<file path="config.mk">
export PLATFORM = asap7
export DESIGN_NAME = port_arbiter_flat
export DESIGN_NICKNAME = d
export VERILOG_FILES = /design/src/rtl/port_arbiter_pkg.sv /design/src/rtl/port_arbiter_if.sv /design/src/rtl/port_arbiter_rr_pick.sv /design/src/rtl/port_arbiter.sv /design/src/flat_wrapper.sv
export SDC_FILE = /design/constraint.sdc
export NUM_CORES = 1
export LEC_CHECK = 0
export BUFFER_PORTS_ARGS = -buffer_cell BUFx2_ASAP7_75t_R
export CAP_MARGIN = 20
export CORE_ASPECT_RATIO = 0.9
export CORE_MARGIN = 1
export CORE_UTILIZATION = 30
export CORNER = TC
export DETAILED_ROUTE_END_ITERATION = 16
export PLACE_DENSITY_LB_ADDON = 0.05
export SETUP_SLACK_MARGIN = 20.0
export SLEW_MARGIN = 40
export SYNTH_ARGS = -nofsm -noshare
export SYNTH_HDL_FRONTEND = slang
export SYNTH_SLANG_ARGS = --single-unit
</file>
<file path="constraint.sdc">
# times in ps, capacitances in fF
create_clock -name clk -period 460 [get_ports clk]
set_input_delay 46 -clock clk [delete_from_list [all_inputs] [get_ports clk]]
set_output_delay 46 -clock clk [all_outputs]
set_load 1 [all_outputs]
</file>
<file path="src/rtl/port_arbiter_pkg.sv">
// rtl/port_arbiter_pkg.sv - shared router constants, flit type codes and arbiter state encoding
package port_arbiter_pkg;

    localparam int PORT      = 4;
    localparam int DATAW     = 65;
    localparam int TYPEW_DEF = DATAW - 63;

    localparam logic [TYPEW_DEF-1:0] TYPE_NONE = TYPEW_DEF'(0);
    localparam logic [TYPEW_DEF-1:0] TYPE_HEAD = TYPEW_DEF'(1);
    localparam logic [TYPEW_DEF-1:0] TYPE_DATA = TYPEW_DEF'(2);
    localparam logic [TYPEW_DEF-1:0] TYPE_TAIL = TYPEW_DEF'(3);

    typedef enum logic {
        ST_IDLE   = 1'b0,
        ST_LOCKED = 1'b1
    } arb_state_e;

endpackage

</file>
<file path="src/rtl/port_arbiter_if.sv">
// rtl/port_arbiter_if.sv - per-output arbiter bus: input flit status in, mux select and pops out
interface port_arbiter_if #(
    parameter int NPORT = 5,
    parameter int TYPEW = 2
);
    logic [NPORT-1:0]       ivalid;
    logic [NPORT*TYPEW-1:0] itype;
    logic                   ordy;
    logic [NPORT-1:0]       sel;
    logic [NPORT-1:0]       oack;
    logic                   busy;
    logic                   wd_err;

    modport master (input ivalid, itype, ordy, output sel, oack, busy, wd_err);
    modport slave  (output ivalid, itype, ordy, input sel, oack, busy, wd_err);
endinterface

</file>
<file path="src/rtl/port_arbiter_rr_pick.sv">
// rtl/port_arbiter_rr_pick.sv - combinational round-robin pick: first requester at or above ptr, wrapping
module rr_pick #(
    parameter int  NPORT = 5,
    localparam int PW    = (NPORT > 1) ? $clog2(NPORT) : 1
) (
    input  logic [NPORT-1:0] req,
    input  logic [PW-1:0]    ptr,
    output logic [NPORT-1:0] grant,
    output logic             valid
);

    logic [PW-1:0] idx;

    always_comb begin
        grant = '0;
        valid = 1'b0;
        idx   = ptr;
        for (int i = 0; i < NPORT; i++) begin
            if (!valid && req[idx]) begin
                grant[idx] = 1'b1;
                valid      = 1'b1;
            end
            idx = (idx == PW'(NPORT - 1)) ? '0 : idx + 1'b1;
        end
    end

endmodule

</file>
<file path="src/rtl/port_arbiter.sv">
// rtl/port_arbiter.sv - packet-locked round-robin output arbiter; optional watchdog via PORT_ARBITER_WATCHDOG_EN
module port_arbiter
    import port_arbiter_pkg::*;
#(
    parameter int NPORT   = PORT + 1,
    parameter int TYPEW   = DATAW - 63,
    parameter int TIMEOUT = 16
) (
    input logic             clk,
    input logic             rst,
    port_arbiter_if.master  arb
);

    localparam int PW = (NPORT > 1) ? $clog2(NPORT) : 1;
    localparam logic [TYPEW-1:0] T_HEAD = TYPEW'(TYPE_HEAD);
    localparam logic [TYPEW-1:0] T_TAIL = TYPEW'(TYPE_TAIL);

    arb_state_e       state_q, state_d;
    logic [NPORT-1:0] sel_q, sel_d;
    logic [PW-1:0]    ptr_q, ptr_d;
    logic             busy_q, busy_d;
    logic             wd_err_q, wd_err_d;

    logic [NPORT-1:0] req, pick_grant, oack_w;
    logic             pick_valid;
    logic [PW-1:0]    gidx;
    logic [TYPEW-1:0] gtype;
    logic             grant_go, tail_acc, wd_fire, release_lock;

    rr_pick #(.NPORT(NPORT)) u_pick (
        .req   (req),
        .ptr   (ptr_q),
        .grant (pick_grant),
        .valid (pick_valid)
    );

    // The pop is suppressed in a reset cycle so no flit is lost while the lock drops.
    assign oack_w   = rst ? '0 : (sel_q & arb.ivalid & {NPORT{arb.ordy}});
    assign arb.oack = oack_w;
    assign arb.sel  = sel_q;
    assign arb.busy = busy_q;
    assign arb.wd_err = wd_err_q;

    always_comb begin
        req   = '0;
        gidx  = '0;
        gtype = '0;
        for (int i = 0; i < NPORT; i++) begin
            req[i] = arb.ivalid[i] && (arb.itype[i*TYPEW +: TYPEW] == T_HEAD);
            if (sel_q[i]) begin
                gidx  = PW'(i);
                gtype = arb.itype[i*TYPEW +: TYPEW];
            end
        end
    end

    assign grant_go     = (state_q == ST_IDLE) && arb.ordy && pick_valid;
    assign tail_acc     = (state_q == ST_LOCKED) && (|oack_w) && (gtype == T_TAIL);
    assign release_lock = tail_acc || wd_fire;

`ifdef PORT_ARBITER_WATCHDOG_EN
    localparam int CW = $clog2(TIMEOUT + 1);

    logic [CW-1:0] wd_cnt_q, wd_cnt_d;
    logic          gvalid;

    assign gvalid = |(sel_q & arb.ivalid);

    // Counts starved cycles on the granted port; any accepted flit restarts the count.
    always_comb begin
        wd_cnt_d = wd_cnt_q;
        wd_fire  = 1'b0;
        if (state_q != ST_LOCKED || (|oack_w)) begin
            wd_cnt_d = '0;
        end else if (!gvalid) begin
            if (wd_cnt_q == CW'(TIMEOUT - 1)) begin
                wd_fire  = 1'b1;
                wd_cnt_d = '0;
            end else begin
                wd_cnt_d = wd_cnt_q + 1'b1;
            end
        end
    end

    always_ff @(posedge clk) begin
        if (rst) wd_cnt_q <= '0;
        else     wd_cnt_q <= wd_cnt_d;
    end
`else
    assign wd_fire = 1'b0;
`endif

    always_comb begin
        state_d = state_q;
        case (state_q)
            ST_IDLE:   if (grant_go)     state_d = ST_LOCKED;
            ST_LOCKED: if (release_lock) state_d = ST_IDLE;
            default:                     state_d = ST_IDLE;
        endcase
    end

    always_comb begin
        sel_d    = sel_q;
        busy_d   = busy_q;
        ptr_d    = ptr_q;
        wd_err_d = wd_fire;
        if (grant_go) begin
            sel_d  = pick_grant;
            busy_d = 1'b1;
        end else if (release_lock) begin
            sel_d  = '0;
            busy_d = 1'b0;
            ptr_d  = (gidx == PW'(NPORT - 1)) ? '0 : gidx + 1'b1;
        end
    end

    always_ff @(posedge clk) begin
        if (rst) begin
            state_q  <= ST_IDLE;
            sel_q    <= '0;
            ptr_q    <= '0;
            busy_q   <= 1'b0;
            wd_err_q <= 1'b0;
        end else begin
            state_q  <= state_d;
            sel_q    <= sel_d;
            ptr_q    <= ptr_d;
            busy_q   <= busy_d;
            wd_err_q <= wd_err_d;
        end
    end

endmodule

</file>
<file path="src/flat_wrapper.sv">
// flat-port wrapper written by rule: the top's interface ports become plain ports
module port_arbiter_flat import port_arbiter_pkg::*;
#(
    parameter int NPORT   = PORT + 1,
    parameter int TYPEW   = DATAW - 63,
    parameter int TIMEOUT = 16
)
  (clk, rst, arb_ivalid, arb_itype, arb_ordy, arb_sel, arb_oack, arb_busy, arb_wd_err);
  port_arbiter_if #(.NPORT(NPORT), .TYPEW(TYPEW)) arb_i ();
  input logic clk;
  input logic rst;
  input wire logic [$bits(arb_i.ivalid)-1:0] arb_ivalid;
  input wire logic [$bits(arb_i.itype)-1:0] arb_itype;
  input wire logic [$bits(arb_i.ordy)-1:0] arb_ordy;
  output wire logic [$bits(arb_i.sel)-1:0] arb_sel;
  output wire logic [$bits(arb_i.oack)-1:0] arb_oack;
  output wire logic [$bits(arb_i.busy)-1:0] arb_busy;
  output wire logic [$bits(arb_i.wd_err)-1:0] arb_wd_err;
  assign arb_i.ivalid = arb_ivalid;
  assign arb_i.itype = arb_itype;
  assign arb_i.ordy = arb_ordy;
  assign arb_sel = arb_i.sel;
  assign arb_oack = arb_i.oack;
  assign arb_busy = arb_i.busy;
  assign arb_wd_err = arb_i.wd_err;
  port_arbiter #(.NPORT(NPORT), .TYPEW(TYPEW), .TIMEOUT(TIMEOUT)) u_core (.clk(clk), .rst(rst), .arb(arb_i));
endmodule
</file>
==> impl_summary.log, run 1 <==
[metrics] run status: completed
[metrics] max-cap violations: 0
[metrics] area of the multi-input gates: 16.8 um^2
[metrics] sequential cell area in the final layout: 2.92 um^2
[metrics] number of cells traversed by the worst register-to-register path: 9
[metrics] post-route cell area: 25.2 um^2
[metrics] post-detailed-route count of antenna-violating nets: 0
[metrics] row cnt: 29
[metrics] worst-case setup slack after placement: 57.9 ps
[metrics] fraction of final layout cells sized beyond drive strength 1: 40.5%
[metrics] number of buffers added for setup after CTS: 0
[metrics] TritonCTS clock tree: built
[metrics] count of yosys warnings during synthesis: 1
[metrics] Setup Skew: 3.57 ps
[metrics] launching element of the worst setup path: u_core.ptr_q[1]$_SDFFE_PP0P_
[metrics] Core Area: 69.8 um^2
[metrics] Skew-Pair Late Insertion Delay: 41 ps
[metrics] RSZ-0062 raised after global routing: no
[metrics] cts hold-fix bufs: 0
[metrics] M4 Routed Length: 50 um
[metrics] Detail Placement HPWL: 510 um
[metrics] Critical Path Start Type: register
[metrics] Area after DPL: 24.8 um^2
[metrics] die boundary height: 10.1 um
[metrics] cell at the root of the clock tree: BUFx2_ASAP7_75t_R
[metrics] normalized max-slew margin: 63.0%
[metrics] Clock H-tree levels: 1
[metrics] wire length of the first global-routing pass: 951 um
[metrics] grt total ovfl: 0
[metrics] initial standard-cell utilization of the core: 31.2%
[metrics] Critical Path Sink Type: register
[metrics] fin crit period: 407 ps
[metrics] fmax: 2.46 GHz
[metrics] reg-to-reg setup timing slack: 53 ps
[metrics] Arrival @ worst endpoint: 435 ps
[metrics] maximum root-to-sink buffer count: 2
[metrics] worst vdd rail ir drop: 726 uV
[metrics] vias after detailed routing: 2,048
[metrics] mean instance size in the synthesized netlist: 0.113 um^2
[metrics] most common cell after layout, fill and taps aside: BUFx2_ASAP7_75t_R
[metrics] class of the tightest hold or removal check: in -> reg
[metrics] DRC: 0
[metrics] wire length on M3: 291 um
[metrics] largest fanout on the critical path: 17
[metrics] final count of negative-setup-slack endpoints: 0
[metrics] maximum number of pins on one net before global-route repair: 18
[metrics] post-CTS clock slew at the launch and capture registers of the worst setup and hold paths: 23 ps
[metrics] overall track demand over capacity in global routing: 6.86%
[metrics] unique cell type count in the Yosys netlist: 44
[metrics] drt pass-1 iters: 4
[metrics] Sum Neg Setup Slack: 0 ps
[metrics] critical register-to-register path startpoint: u_core.ptr_q[1]$_SDFFE_PP0P_
[metrics] part of the Yosys area used for sequential elements: 13.4%
[metrics] First DRT Iteration DRCs: 37
[metrics] average via count per standard cell: 7.37
[metrics] overall power after layout: 0.0678 mW
[metrics] die span in x: 11.0 um
[metrics] post-DR wirelength/cell: 2.25 um
[metrics] Worst-Margin Slew: 119 ps
[metrics] #FFs+latches synth: 10
[metrics] end point of the critical path: u_core.arb.sel[2]$_SDFFE_PP0P_
[metrics] Gates resized, CTS repair: 0
[metrics] PD cells: 2690 nW/um^2
[metrics] share of the clock period used by the worst path: 88.4%
[metrics] gp weighted congestion: 0.583
[metrics] total placed cells including tap cells: 274
[metrics] die area: 111 um^2
[metrics] Synth Cell Area: 21.8 um^2
[metrics] required time at the worst-slack endpoint: 489 ps
[metrics] non-filler cells in the finished layout: 278
[metrics] Slew Limit Fails: 0
[metrics] CTS buffer count: 3
[metrics] number of global-route vias before repair: 1,822
[metrics] P_leak: 25.1 nW
[metrics] area added between synthesis and finish: 15.5%
[metrics] post-route worst setup slack: 53.3 ps
[metrics] Crit Path Category: reg -> reg
[metrics] leading cell types in the layout, fill and taps excluded: BUFx2_ASAP7_75t_R (31), NAND2x1_ASAP7_75t_R (23), AND3x1_ASAP7_75t_R (21)
[metrics] Routed M2 length: 266 um
[metrics] endpoints failing hold: 0
[metrics] final-stage net count: 239
[metrics] number of cells on the worst hold path: 2
[metrics] number of top-level pins: 30
[metrics] filler cell count in the final layout: 364
[metrics] destination of the worst register-to-register timing path: u_core.arb.sel[2]$_SDFFE_PP0P_
[metrics] count of buffers from port buffering: 28
[metrics] net count after synthesis: 211
[metrics] Mapped Cells: 193
[metrics] Sink Count: 10
[metrics] final wirelength: 626 um
[metrics] diode insertion count for antenna repair: 0
-- cells in the mapped netlist (all sizes together) --
master	instances	share of area, %
NAND2	23	9.2
AND3	22	9.4
INV	20	4.2
AND2	12	4.8
BUF	10	5.2
DFFHQN	10	13
OA211	9	4.8
OR3	9	3.6
OR2	8	3.6
AOI21	7	3.7
AO21	6	2.4
AO22	6	3.9
NOR2	6	2.7
AND4	5	2.4
AO221	5	3.3
OAI22	5	3.3
AND5	4	2.1
OR4	4	1.9
AO31	3	3.2
NOR3	3	2.2
AO32	2	1.1
OA21	2	0.94
XNOR2	2	1.5
AO222	1	0.80
AOI221	1	0.94
AOI22	1	0.67
MAJ	1	0.60
NAND3	1	0.74
OA222	1	0.80
OA31	1	1.0
OA33	1	0.67
OAI21	1	0.54
TIELO	1	0.20
-- routing by layer --
metal  up-vias  share of wire (%)  GRT usage, %
M1         768                  -             -
M2        1104                 42          17.1
M3         155                 46          13.1
M4          21                8.0          1.55
M5           0                2.9          1.35
M6           0                  0             0
M7           -                  0             0
-- worst max-delay path, stage by stage, from the launching register on --
cell	delay, ps
DFFHQNx1_ASAP7_75t_R	72
BUFx3_ASAP7_75t_R	45
XNOR2x2_ASAP7_75t_R	42
AND2x2_ASAP7_75t_R	29
OAI22x1_ASAP7_75t_R	24
AO21x1_ASAP7_75t_R	27
AND4x2_ASAP7_75t_R	55
AO31x2_ASAP7_75t_R	38
AND3x4_ASAP7_75t_R	34
AO22x2_ASAP7_75t_R	24
-- worst min-delay path by stage --
stage / startpoint / to / slack [ps]
5_1_grt: rst / u_core.ptr_q[2]$_SDFFE_PP0P_ / 23
3_5_place_dp: rst / u_core.ptr_q[2]$_SDFFE_PP0P_ / 70
6_report: rst / u_core.ptr_q[2]$_SDFFE_PP0P_ / 24
4_1_cts: rst / u_core.ptr_q[2]$_SDFFE_PP0P_ / 23
3_3_place_gp: rst / u_core.ptr_q[2]$_SDFFE_PP0P_ / 71
2_1_floorplan: rst / u_core.arb.busy$_SDFFE_PP0P_ / 66
-- layout make-up --
class / instances / share of cell area (%)
clock buffers: 4 / 1.33
well taps: 58 / 6.72
multi-input cells: 152 / 66.7
inverters: 20 / 3.65
flip-flops and latches: 10 / 11.6
tie cells: 1 / 0.174
repair buffers: 33 / 9.84
-- report_power, final --
part	leakage [nW]	total [mW]	switching (mW)	internal, mW
registers	2.20	0.0272	0.000424	0.0268
clock network	0.341	0.0203	0.00971	0.0106
logic	22.6	0.0203	0.0119	0.00837
-- cell families after synthesis --
logic type | synth area share [%]
xor gates and xnor gates | 1.47
and+or+nand+nor | 42.7
DFF | 13.4
adders and majority gates | 0.602
other | 0.201
AOI/OAI and AO/OA | 32.2
buffers and inverters | 9.36
-- state kept, by name, summed over array words and instances, names as in the netlist --
register,cells
u_core.state_q,1
u_core.arb.sel,5
u_core.arb.busy,1
u_core.ptr_q,3
-- per-stage QoR --
stage | hold WS (ps) | util, %
3_5_place_dp | 70.3 | 35.6
2_1_floorplan | 65.8 | -
5_1_grt | 22.9 | 36.1
3_3_place_gp | 71.0 | 35.6
4_1_cts | 23.4 | 36.1
6_report | 23.8 | 36.1
Note: power is estimated with default switching activity, not from simulation.
==> run 2: changes to the inputs <==
--- a/config.mk
+++ b/config.mk
@@ -5,14 +5,15 @@
 export SDC_FILE = /design/constraint.sdc
 export NUM_CORES = 1
 export LEC_CHECK = 0
+export ABC_AREA = 1
 export BUFFER_PORTS_ARGS = -buffer_cell BUFx2_ASAP7_75t_R
 export CAP_MARGIN = 20
 export CORE_ASPECT_RATIO = 0.9
 export CORE_MARGIN = 1
-export CORE_UTILIZATION = 30
+export CORE_UTILIZATION = 40
 export CORNER = TC
 export DETAILED_ROUTE_END_ITERATION = 16
-export PLACE_DENSITY_LB_ADDON = 0.05
+export PLACE_DENSITY_LB_ADDON = 0.3
 export SETUP_SLACK_MARGIN = 20.0
 export SLEW_MARGIN = 40
 export SYNTH_ARGS = -nofsm -noshare
==> run 2 against run 1 <==
Compared with the run above:
- fmax down 4.9%
- first-iteration DRC count down 70%
- clock skew down 1.1 ps
==> impl_summary.log, run 2 <==
[metrics] overall track demand over capacity in global routing: 6.67% (was 6.86%)
[metrics] most common cell after layout, fill and taps aside: INVx1_ASAP7_75t_R (was BUFx2_ASAP7_75t_R)
[metrics] power share of the combinational group: 33.0% (was 29.9%)
[metrics] endpoints failing hold: 0 (unchanged)
[metrics] stage delay of the slowest cell on the critical path: 89 ps (was 72 ps)
[metrics] leading cell types in the layout, fill and taps excluded: INVx1_ASAP7_75t_R (37), NOR2x1_ASAP7_75t_R (35), NAND2x1_ASAP7_75t_R (33) (was BUFx2_ASAP7_75t_R (31), NAND2x1_ASAP7_75t_R (23), AND3x1_ASAP7_75t_R (21))
[metrics] required time at the worst-slack endpoint: 488 ps (was 489 ps)
[metrics] Clock H-tree levels: 1 (unchanged)
[metrics] CTS buffer count: 3 (unchanged)
[metrics] count of buffers from port buffering: 28 (unchanged)
[metrics] RSZ-0062 raised after global routing: no (unchanged)
[metrics] maximum number of pins on one net before global-route repair: 11 (was 18)
[metrics] critical path's top delay family: simple AND/OR/NAND/NOR gates (unchanged)
[metrics] post-detailed-route count of antenna-violating nets: 0 (unchanged)
[metrics] reg-to-reg setup timing slack: 32 ps (was 53 ps)
[metrics] First DRT Iteration DRCs: 11 (was 37)
[metrics] class of the tightest hold or removal check: in -> reg (unchanged)
[metrics] max-cap violations: 0 (unchanged)
[metrics] Slew Limit Fails: 0 (unchanged)
[metrics] TritonCTS clock tree: built (unchanged)
[metrics] max FFs per register: 5 (unchanged)
[metrics] clock network fraction of total power: 28.7% (was 30.0%)
[metrics] Detail Placement HPWL: 464 um (was 510 um)
[metrics] number of cells traversed by the worst register-to-register path: 13 (was 9)
[metrics] Mapped Cells: 238 (was 193)
[metrics] library cell with the highest instance count after synthesis: INVx1_ASAP7_75t_R (was NAND2x1_ASAP7_75t_R)
[metrics] DRC: 0 (unchanged)
[metrics] die span in x: 10.4 um (was 11.0 um)
[metrics] fraction of final layout cells sized beyond drive strength 1: 23.4% (was 40.5%)
[metrics] part of the Yosys area used for sequential elements: 11.4% (was 13.4%)
[metrics] area added between synthesis and finish: 15.9% (was 15.5%)
[metrics] unique cell type count in the Yosys netlist: 32 (was 44)
[metrics] Worst-Margin Slew: 83.5 ps (was 119 ps)
[metrics] overall power after layout: 0.0720 mW (was 0.0678 mW)
[metrics] Setup Skew: 2.45 ps (was 3.57 ps)
[metrics] die area: 100 um^2 (was 111 um^2)
[metrics] P_leak: 28.1 nW (was 25.1 nW)
[metrics] Sink Count: 10 (unchanged)
[metrics] final-stage net count: 292 (was 239)
[metrics] row cnt: 27 (was 29)
[metrics] Skew-Pair Late Insertion Delay: 41 ps (about the same)
[metrics] Arrival @ worst endpoint: 456 ps (was 435 ps)
[metrics] post-CTS clock slew at the launch and capture registers of the worst setup and hold paths: 23 ps (about the same)
[metrics] Int Power: 0.0461 mW (was 0.0458 mW)
[metrics] diode insertion count for antenna repair: 0 (unchanged)
[metrics] critical register-to-register path startpoint: u_core.ptr_q[0]$_SDFFE_PP0P_ (was u_core.ptr_q[1]$_SDFFE_PP0P_)
[metrics] Net Switching: 0.0258 mW (was 0.0220 mW)
[metrics] sw frac: 35.8% (was 32.5%)
[metrics] #FFs+latches synth: 10 (unchanged)
[metrics] fin crit period: 428 ps (was 407 ps)
[metrics] number of top-level pins: 30 (unchanged)
[metrics] part of the total power dissipated in sequential elements: 38.2% (was 40.1%)
[metrics] launching element of the worst setup path: u_core.ptr_q[0]$_SDFFE_PP0P_ (was u_core.ptr_q[1]$_SDFFE_PP0P_)
[metrics] worst path bufs/invs: 2 (was 1)
[metrics] Min-Delay Startpoint: rst (unchanged)
[metrics] normalized max-slew margin: 73.9% (was 63.0%)
[metrics] Crit Path Category: reg -> reg (unchanged)
[metrics] count of yosys warnings during synthesis: 1 (unchanged)
[metrics] largest fanout on the critical path: 10 (was 17)
[metrics] Critical Path Sink Type: register (unchanged)
[metrics] leading cell types by count after synthesis: INVx1_ASAP7_75t_R (37), NOR2x1_ASAP7_75t_R (35), NAND2x1_ASAP7_75t_R (33) (was NAND2x1_ASAP7_75t_R (23), AND3x1_ASAP7_75t_R (21), INVx1_ASAP7_75t_R (18))
[metrics] final count of negative-setup-slack endpoints: 0 (unchanged)
[metrics] gp weighted congestion: 0.584 (was 0.583)
[metrics] initial standard-cell utilization of the core: 42.1% (was 31.2%)
[metrics] Critical Path Start Type: register (unchanged)
[metrics] largest cells by area after synthesis: NOR2x1_ASAP7_75t_R (12%), DFFHQNx1_ASAP7_75t_R (11%), AOI21x1_ASAP7_75t_R (11%), NAND2x1_ASAP7_75t_R (11%), OAI21x1_ASAP7_75t_R (9.5%) (was DFFHQNx1_ASAP7_75t_R (13%), NAND2x1_ASAP7_75t_R (9.2%), AND3x1_ASAP7_75t_R (8.4%), AND2x2_ASAP7_75t_R (4.8%), OA211x2_ASAP7_75t_R (4.8%))
[metrics] worst vdd rail ir drop: 723 uV (was 726 uV)
[metrics] final wirelength: 535 um (was 626 um)
[metrics] cells traversed along the worst timing path: BUFx3 > NAND2x1 > NOR3x1 > NOR2x1 > NAND2x1 > AOI21x1 > NAND2x2 > NOR2x2 > NAND2x2 > OAI21x1 > BUFx3 > NAND3x1 > AOI21x1 (was BUFx3 > XNOR2x2 > AND2x2 > OAI22x1 > AO21x1 > AND4x2 > AO31x2 > AND3x4 > AO22x2)
[metrics] mean instance size in the synthesized netlist: 0.108 um^2 (was 0.113 um^2)
[metrics] top cell type by total area after synthesis: NOR2x1_ASAP7_75t_R (was DFFHQNx1_ASAP7_75t_R)
[metrics] async set-reset flop share out of synthesis: 0% (unchanged)
[metrics] Post-synth top flop: DFFHQNx1_ASAP7_75t_R (unchanged)
[metrics] grt total ovfl: 0 (unchanged)
[metrics] run status: completed (unchanged)
[metrics] die boundary height: 9.60 um (was 10.1 um)
[metrics] share of the clock period used by the worst path: 93.0% (was 88.4%)
[metrics] number of logic stages on the critical path including buffering: 13 (was 9)
[metrics] average via count per standard cell: 6.29 (was 7.37)
[metrics] filler cell count in the final layout: 351 (was 364)
[metrics] vias after detailed routing: 2,056 (was 2,048)
[metrics] worst hold margin: 28.8 ps (was 23.8 ps)
[metrics] Sum Neg Setup Slack: 0 ps (unchanged)
[metrics] slowest CP cell: DFFHQNx2_ASAP7_75t_R (was DFFHQNx1_ASAP7_75t_R)
[metrics] number of cells on the worst hold path: 2 (unchanged)
[metrics] number of global-route vias before repair: 1,865 (was 1,822)
[metrics] maximum root-to-sink buffer count: 2 (unchanged)
[metrics] cts hold-fix bufs: 0 (unchanged)
[metrics] Synth Cell Area: 25.7 um^2 (was 21.8 um^2)
[metrics] PD cells: 2420 nW/um^2 (was 2690 nW/um^2)
[metrics] post-DR wirelength/cell: 1.64 um (was 2.25 um)
[metrics] fmax: 2.34 GHz (was 2.46 GHz)
[metrics] cell at the root of the clock tree: BUFx2_ASAP7_75t_R (unchanged)
[metrics] drt pass-1 iters: 2 (was 4)
[metrics] Core Area: 61.0 um^2 (was 69.8 um^2)
[metrics] net count after synthesis: 256 (was 211)
[metrics] wire length of the first global-routing pass: 860 um (was 951 um)
[metrics] proportion of netlist area held by the largest area contributor: 11.9% (was 13.4%)
==> run 2: cell count changes after synthesis, moves of 7 or more <==
cell and change:
NOR2x1_ASAP7_75t_R +30, OAI21x1_ASAP7_75t_R +20, INVx1_ASAP7_75t_R +19, AOI21x1_ASAP7_75t_R +18
AND3x1_ASAP7_75t_R -14, NAND3x1_ASAP7_75t_R +14, NAND2x1_ASAP7_75t_R +10, OA211x2_ASAP7_75t_R -9
NOR3x1_ASAP7_75t_R +7, OR2x2_ASAP7_75t_R -7
==> run 2: what timing repair did <==
item / in CTS / in global routing
setup buffers: 0 / 3
pin swaps: 0 / 1
hold endpoints to repair: 0 / 0
setup endpoints to repair: 6 / 7
gates resized for setup: 1 / 1
==> run 2: path summary, 6_finish.rpt <==
check | endpoint
worst max-delay path | u_core.arb.sel[2]$_SDFFE_PP0P_
worst min-delay path | u_core.arb.sel[0]$_SDFFE_PP0P_
worst max register to register | u_core.arb.sel[2]$_SDFFE_PP0P_
worst min register to register | u_core.arb.busy$_SDFFE_PP0P_
==> run 2: logic make-up after synthesis <==
| group | Yosys count | synth area share [%] |
|---|---|---|
| AND/OR/NAND/NOR | 115 | 48.0 |
| buffers and inverters | 46 | 10.5 |
| flip-flops | 10 | 11.4 |
| AO/OA/AOI/OAI | 64 | 28.8 |
| XOR/XNOR | 2 | 1.25 |
| other | 1 | 0.170 |
==> run 2: layer usage <==
layer	global-route usage (%)	routed length, um	vias to the layer above
M1	-	-	842
M6	0	0	0
M7	0	0	-
M5	0.780	17	2
M3	12.7	239	113
M2	16.6	224	1074
M4	2.09	53	25
==> run 2: stage by stage <==
step	std cells	instance area, um^2	utilization [%]	setup WS, ps
final	327	29.7	48.7	32.3
after global routing	327	29.7	48.7	20.4
after CTS	324	29.4	48.2	22.2
after detailed placement	320	29.0	47.6	14.4
after global placement	320	29.0	47.6	22.6
after floorplan	238	25.7	-	65.1
==> run 2: final cells by class <==
class | instances | area (um^2) | share of cell area (%)
Clock buffer | 4 | 0.335 | 1.13
Tie cell | 1 | 0.0437 | 0.147
Sequential cell | 10 | 2.95 | 9.91
Timing Repair Buffer | 36 | 2.80 | 9.42
Inverter | 41 | 2.01 | 6.77
Multi-Input combinational cell | 181 | 20.0 | 67.3
Tap cell | 54 | 1.57 | 5.30
==> run 2: worst register-to-register path: stages (launching register included) <==
cell and delay, ps:
DFFHQNx2_ASAP7_75t_R 89, BUFx3_ASAP7_75t_R 35, NAND2x1_ASAP7_75t_R 20, NOR3x1_ASAP7_75t_R 20
NOR2x1_ASAP7_75t_R 15, NAND2x1_ASAP7_75t_R 16, AOI21x1_ASAP7_75t_R 28, NAND2x2_ASAP7_75t_R 29
NOR2x2_ASAP7_75t_R 35, NAND2x2_ASAP7_75t_R 27, OAI21x1_ASAP7_75t_R 46, BUFx3_ASAP7_75t_R 32
NAND3x1_ASAP7_75t_R 11, AOI21x1_ASAP7_75t_R 13
==> run 2: power by group through the flow <==
stage / logic, mW / clock network [mW] / registers [mW]
2_1_floorplan: 0.0166 / 0 / 0.0284
3_3_place_gp: 0.0222 / 0 / 0.0286
3_5_place_dp: 0.0223 / 0 / 0.0285
4_1_cts: 0.0224 / 0.0209 / 0.0275
5_1_grt: 0.0248 / 0.0216 / 0.0275
6_report: 0.0238 / 0.0207 / 0.0275
==> run 3: changes to the inputs <==
--- a/config.mk
+++ b/config.mk
@@ -10,9 +10,10 @@
 export CAP_MARGIN = 20
 export CORE_ASPECT_RATIO = 0.9
 export CORE_MARGIN = 1
-export CORE_UTILIZATION = 40
+export CORE_UTILIZATION = 58
 export CORNER = TC
 export DETAILED_ROUTE_END_ITERATION = 16
+export HOLD_SLACK_MARGIN = 10.0
 export PLACE_DENSITY_LB_ADDON = 0.3
 export SETUP_SLACK_MARGIN = 20.0
 export SLEW_MARGIN = 40
==> constraint.sdc (replaced) <==
# times in ps, capacitances in fF
create_clock -name clk -period 460 [get_ports clk]
set_input_delay 23 -clock clk [delete_from_list [all_inputs] [get_ports clk]]
set_output_delay 23 -clock clk [all_outputs]
set_load 1 [all_outputs]
==> run 3 against run 2 <==
Compared with the run above:
- combinational power grew 3%
- register-to-register slack better by 6 ps
- clock power about the same
- worst hold slack worse by 6.8 ps
- critical path depth did not move
- largest cell class unchanged
==> impl_summary.log, run 3 (synthesis gave the netlist of run 2 again) <==
[metrics] most common cell after layout, fill and taps aside: INVx1_ASAP7_75t_R (unchanged)
[metrics] Critical Path Sink Type: register (unchanged)
[metrics] uppermost metal layer occupied by signal nets: M5
[metrics] most frequent cell on the critical path: AOI21x1_ASAP7_75t_R
[metrics] initial standard-cell utilization of the core: 59.3% (was 42.1%)
[metrics] destination of the worst register-to-register timing path: u_core.arb.sel[4]$_SDFFE_PP0P_ (was u_core.arb.sel[2]$_SDFFE_PP0P_)
[metrics] critical register-to-register path startpoint: u_core.ptr_q[0]$_SDFFE_PP0P_ (unchanged)
[metrics] class of the tightest hold or removal check: in -> reg (unchanged)
[metrics] wire length on M3: 253 um (was 239 um)
[metrics] maximum root-to-sink buffer count: 2 (unchanged)
[metrics] Setup Skew: 3.38 ps (was 2.45 ps)
[metrics] maximum number of pins on one net before global-route repair: 11 (unchanged)
[metrics] Clock H-tree levels: 1 (unchanged)
[metrics] slowest CP cell: DFFHQNx1_ASAP7_75t_R (was DFFHQNx2_ASAP7_75t_R)
[metrics] run status: completed (unchanged)
[metrics] RSZ-0062 raised after global routing: no (unchanged)
[metrics] Sink Count: 10 (unchanged)
[metrics] largest fanout on the critical path: 8 (was 10)
[metrics] wire length of the first global-routing pass: 864 um (was 860 um)
[metrics] Arrival @ worst endpoint: 449 ps (was 456 ps)
[metrics] final wirelength: 531 um (was 535 um)
[metrics] number of top-level pins: 30 (unchanged)
[metrics] Routed M2 length: 204 um (was 224 um)
[metrics] vias after detailed routing: 2,072 (was 2,056)
[metrics] fraction of final layout cells sized beyond drive strength 1: 23.7% (was 23.4%)
[metrics] Core Area: 43.3 um^2 (was 61.0 um^2)
[metrics] share of the clock period used by the worst path: 91.7% (was 93.0%)
[metrics] overall power after layout: 0.0726 mW (was 0.0720 mW)
[metrics] area added between synthesis and finish: 15.4% (was 15.9%)
[metrics] endpoints failing hold: 0 (unchanged)
[metrics] row cnt: 23 (was 27)
[metrics] CTS buffer count: 3 (unchanged)
[metrics] fmax: 2.37 GHz (was 2.34 GHz)
[metrics] cells traversed along the worst timing path: BUFx3 > NAND3x2 > OAI21x1 > NAND2x1 > INVx1 > NAND2x1 > AOI21x1 > AOI21x1 > INVx1 > OAI21x1 > BUFx6f > NAND3x1 > AOI21x1 (was BUFx3 > NAND2x1 > NOR3x1 > NOR2x1 > NAND2x1 > AOI21x1 > NAND2x2 > NOR2x2 > NAND2x2 > OAI21x1 > BUFx3 > NAND3x1 > AOI21x1)
[metrics] max FFs per register: 5 (unchanged)
[metrics] M4 Routed Length: 49 um (was 53 um)
[metrics] number of global-route vias before repair: 1,914 (was 1,865)
[metrics] number of cells traversed by the worst register-to-register path: 13 (unchanged)
[metrics] fin crit period: 422 ps (was 428 ps)
[metrics] DRC: 0 (unchanged)
[metrics] number of cells on the worst hold path: 3 (was 2)
[metrics] required time at the worst-slack endpoint: 487 ps (was 488 ps)
[metrics] Detail Placement HPWL: 461 um (was 464 um)
[metrics] final count of negative-setup-slack endpoints: 0 (unchanged)
[metrics] diode insertion count for antenna repair: 0 (unchanged)
[metrics] average via count per standard cell: 6.48 (was 6.29)
[metrics] worst-case hold path end point: u_core.arb.sel[1]$_SDFFE_PP0P_ (was u_core.arb.sel[0]$_SDFFE_PP0P_)
[metrics] drt pass-1 iters: 3 (was 2)
[metrics] max-cap violations: 0 (unchanged)
[metrics] post-DR wirelength/cell: 1.66 um (was 1.64 um)
[metrics] post-CTS clock slew at the launch and capture registers of the worst setup and hold paths: 23 ps (about the same)
[metrics] Sum Neg Setup Slack: 0 ps (unchanged)
[metrics] TritonCTS clock tree: built (unchanged)
[metrics] P_leak: 28.1 nW (about the same)
[metrics] grt total ovfl: 0 (unchanged)
[metrics] die area: 74.9 um^2 (was 100 um^2)
[metrics] Skew-Pair Late Insertion Delay: 41 ps (about the same)
[metrics] Critical Path Start Type: register (unchanged)
[metrics] cell at the root of the clock tree: BUFx2_ASAP7_75t_R (unchanged)
[metrics] count of buffers from port buffering: 28 (unchanged)
[metrics] Crit Path Category: reg -> reg (unchanged)
[metrics] filler cell count in the final layout: 255 (was 351)
[metrics] Worst-Margin Slew: 91.8 ps (was 83.5 ps)
[metrics] stage delay of the slowest cell on the critical path: 71 ps (was 89 ps)
[metrics] Min-Delay Startpoint: rst (unchanged)
[metrics] post-detailed-route count of antenna-violating nets: 0 (unchanged)
[metrics] die span in x: 9.01 um (was 10.4 um)
[metrics] leading cell types in the layout, fill and taps excluded: INVx1_ASAP7_75t_R (37), NOR2x1_ASAP7_75t_R (35), NAND2x1_ASAP7_75t_R (32), BUFx2_ASAP7_75t_R (32), AOI21x1_ASAP7_75t_R (25) (was INVx1_ASAP7_75t_R (37), NOR2x1_ASAP7_75t_R (35), NAND2x1_ASAP7_75t_R (33))
[metrics] overall track demand over capacity in global routing: 9.19% (was 6.67%)
[metrics] Slew Limit Fails: 0 (unchanged)
[metrics] PD cells: 2450 nW/um^2 (was 2420 nW/um^2)
[metrics] reg-to-reg setup timing slack: 38 ps (was 32 ps)
[metrics] die boundary height: 8.31 um (was 9.60 um)
[metrics] final-stage net count: 293 (was 292)
[metrics] First DRT Iteration DRCs: 31 (was 11)
[metrics] worst vdd rail ir drop: 1470 uV (was 723 uV)
[metrics] gp weighted congestion: 0.514 (was 0.584)
[metrics] normalized max-slew margin: 71.3% (was 73.9%)
run 3: cell count changes in the layout (fill, tap and decap cells not counted), sizes merged:
| cell | change |
|---|---|
| BUF | +1 |
run 3: repair_timing:
action                     in CTS  in global routing
setup buffers                   0                  5
hold endpoints to repair        5                  0
setup endpoints to repair       0                  7
gates resized for setup         0                  2
hold buffers                    1                  0
run 3: per-layer routing:
layer,vias up,global-route usage (%)
M5,0,1.82
M3,125,18.2
M4,30,2.60
M2,1073,21.9
M7,-,0
M1,844,-
M6,0,0
run 3: critical path, delay by kind of cell, from the launching register on:
family	cells	cell delay, ps
AOI/OAI and AO/OA	5	137
DFF	1	71
buffers and inverters	4	107
and+or+nand+nor	4	88
run 3: metrics by stage:
stage | cells | setup slack, ps | cell area, um^2 | util [%] | hold slack [ps]
6_report | 320 | 38.3 | 29.6 | 68.5 | 22.0
2_1_floorplan | 238 | 65.1 | 25.7 | - | 47.1
4_1_cts | 315 | 25.9 | 29.0 | 67.1 | 19.3
5_1_grt | 320 | 24.3 | 29.6 | 68.5 | 19.8
3_5_place_dp | 310 | 27.6 | 28.6 | 66.2 | 52.7
3_3_place_gp | 310 | 33.3 | 28.6 | 66.2 | 52.4
run 3: cell type report:
class | count | area [um^2] | share of cell area, %
flip-flops and latches | 10 | 2.93 | 9.90
well taps | 46 | 1.34 | 4.53
clock buffers | 4 | 0.335 | 1.13
multi-input cells | 181 | 20.1 | 67.8
inverters | 41 | 2.01 | 6.79
tie cells | 1 | 0.0437 | 0.148
repair buffers | 37 | 2.87 | 9.70
run 3: where the power goes:
group | switching [mW] | total, mW | internal, mW
sequential | 0.000774 | 0.0275 | 0.0268
clock | 0.00980 | 0.0204 | 0.0106
combinational | 0.0152 | 0.0246 | 0.00941
run 3: worst max path at each step:
stage / startpoint / to / slack [ps] / depth (start not counted)
after floorplan: u_core.ptr_q[1]$_SDFFE_PP0P_ / u_core.arb.sel[0]$_SDFFE_PP0P_ / 65 / 13
after detailed placement: u_core.ptr_q[2]$_SDFFE_PP0P_ / u_core.arb.sel[1]$_SDFFE_PP0P_ / 28 / 14
after CTS: u_core.ptr_q[0]$_SDFFE_PP0P_ / u_core.arb.busy$_SDFFE_PP0P_ / 26 / 12
final: u_core.ptr_q[0]$_SDFFE_PP0P_ / u_core.arb.sel[4]$_SDFFE_PP0P_ / 38 / 13
after global placement: u_core.ptr_q[0]$_SDFFE_PP0P_ / u_core.arb.sel[1]$_SDFFE_PP0P_ / 33 / 12
after global routing: u_core.ptr_q[0]$_SDFFE_PP0P_ / u_core.arb.sel[4]$_SDFFE_PP0P_ / 24 / 13
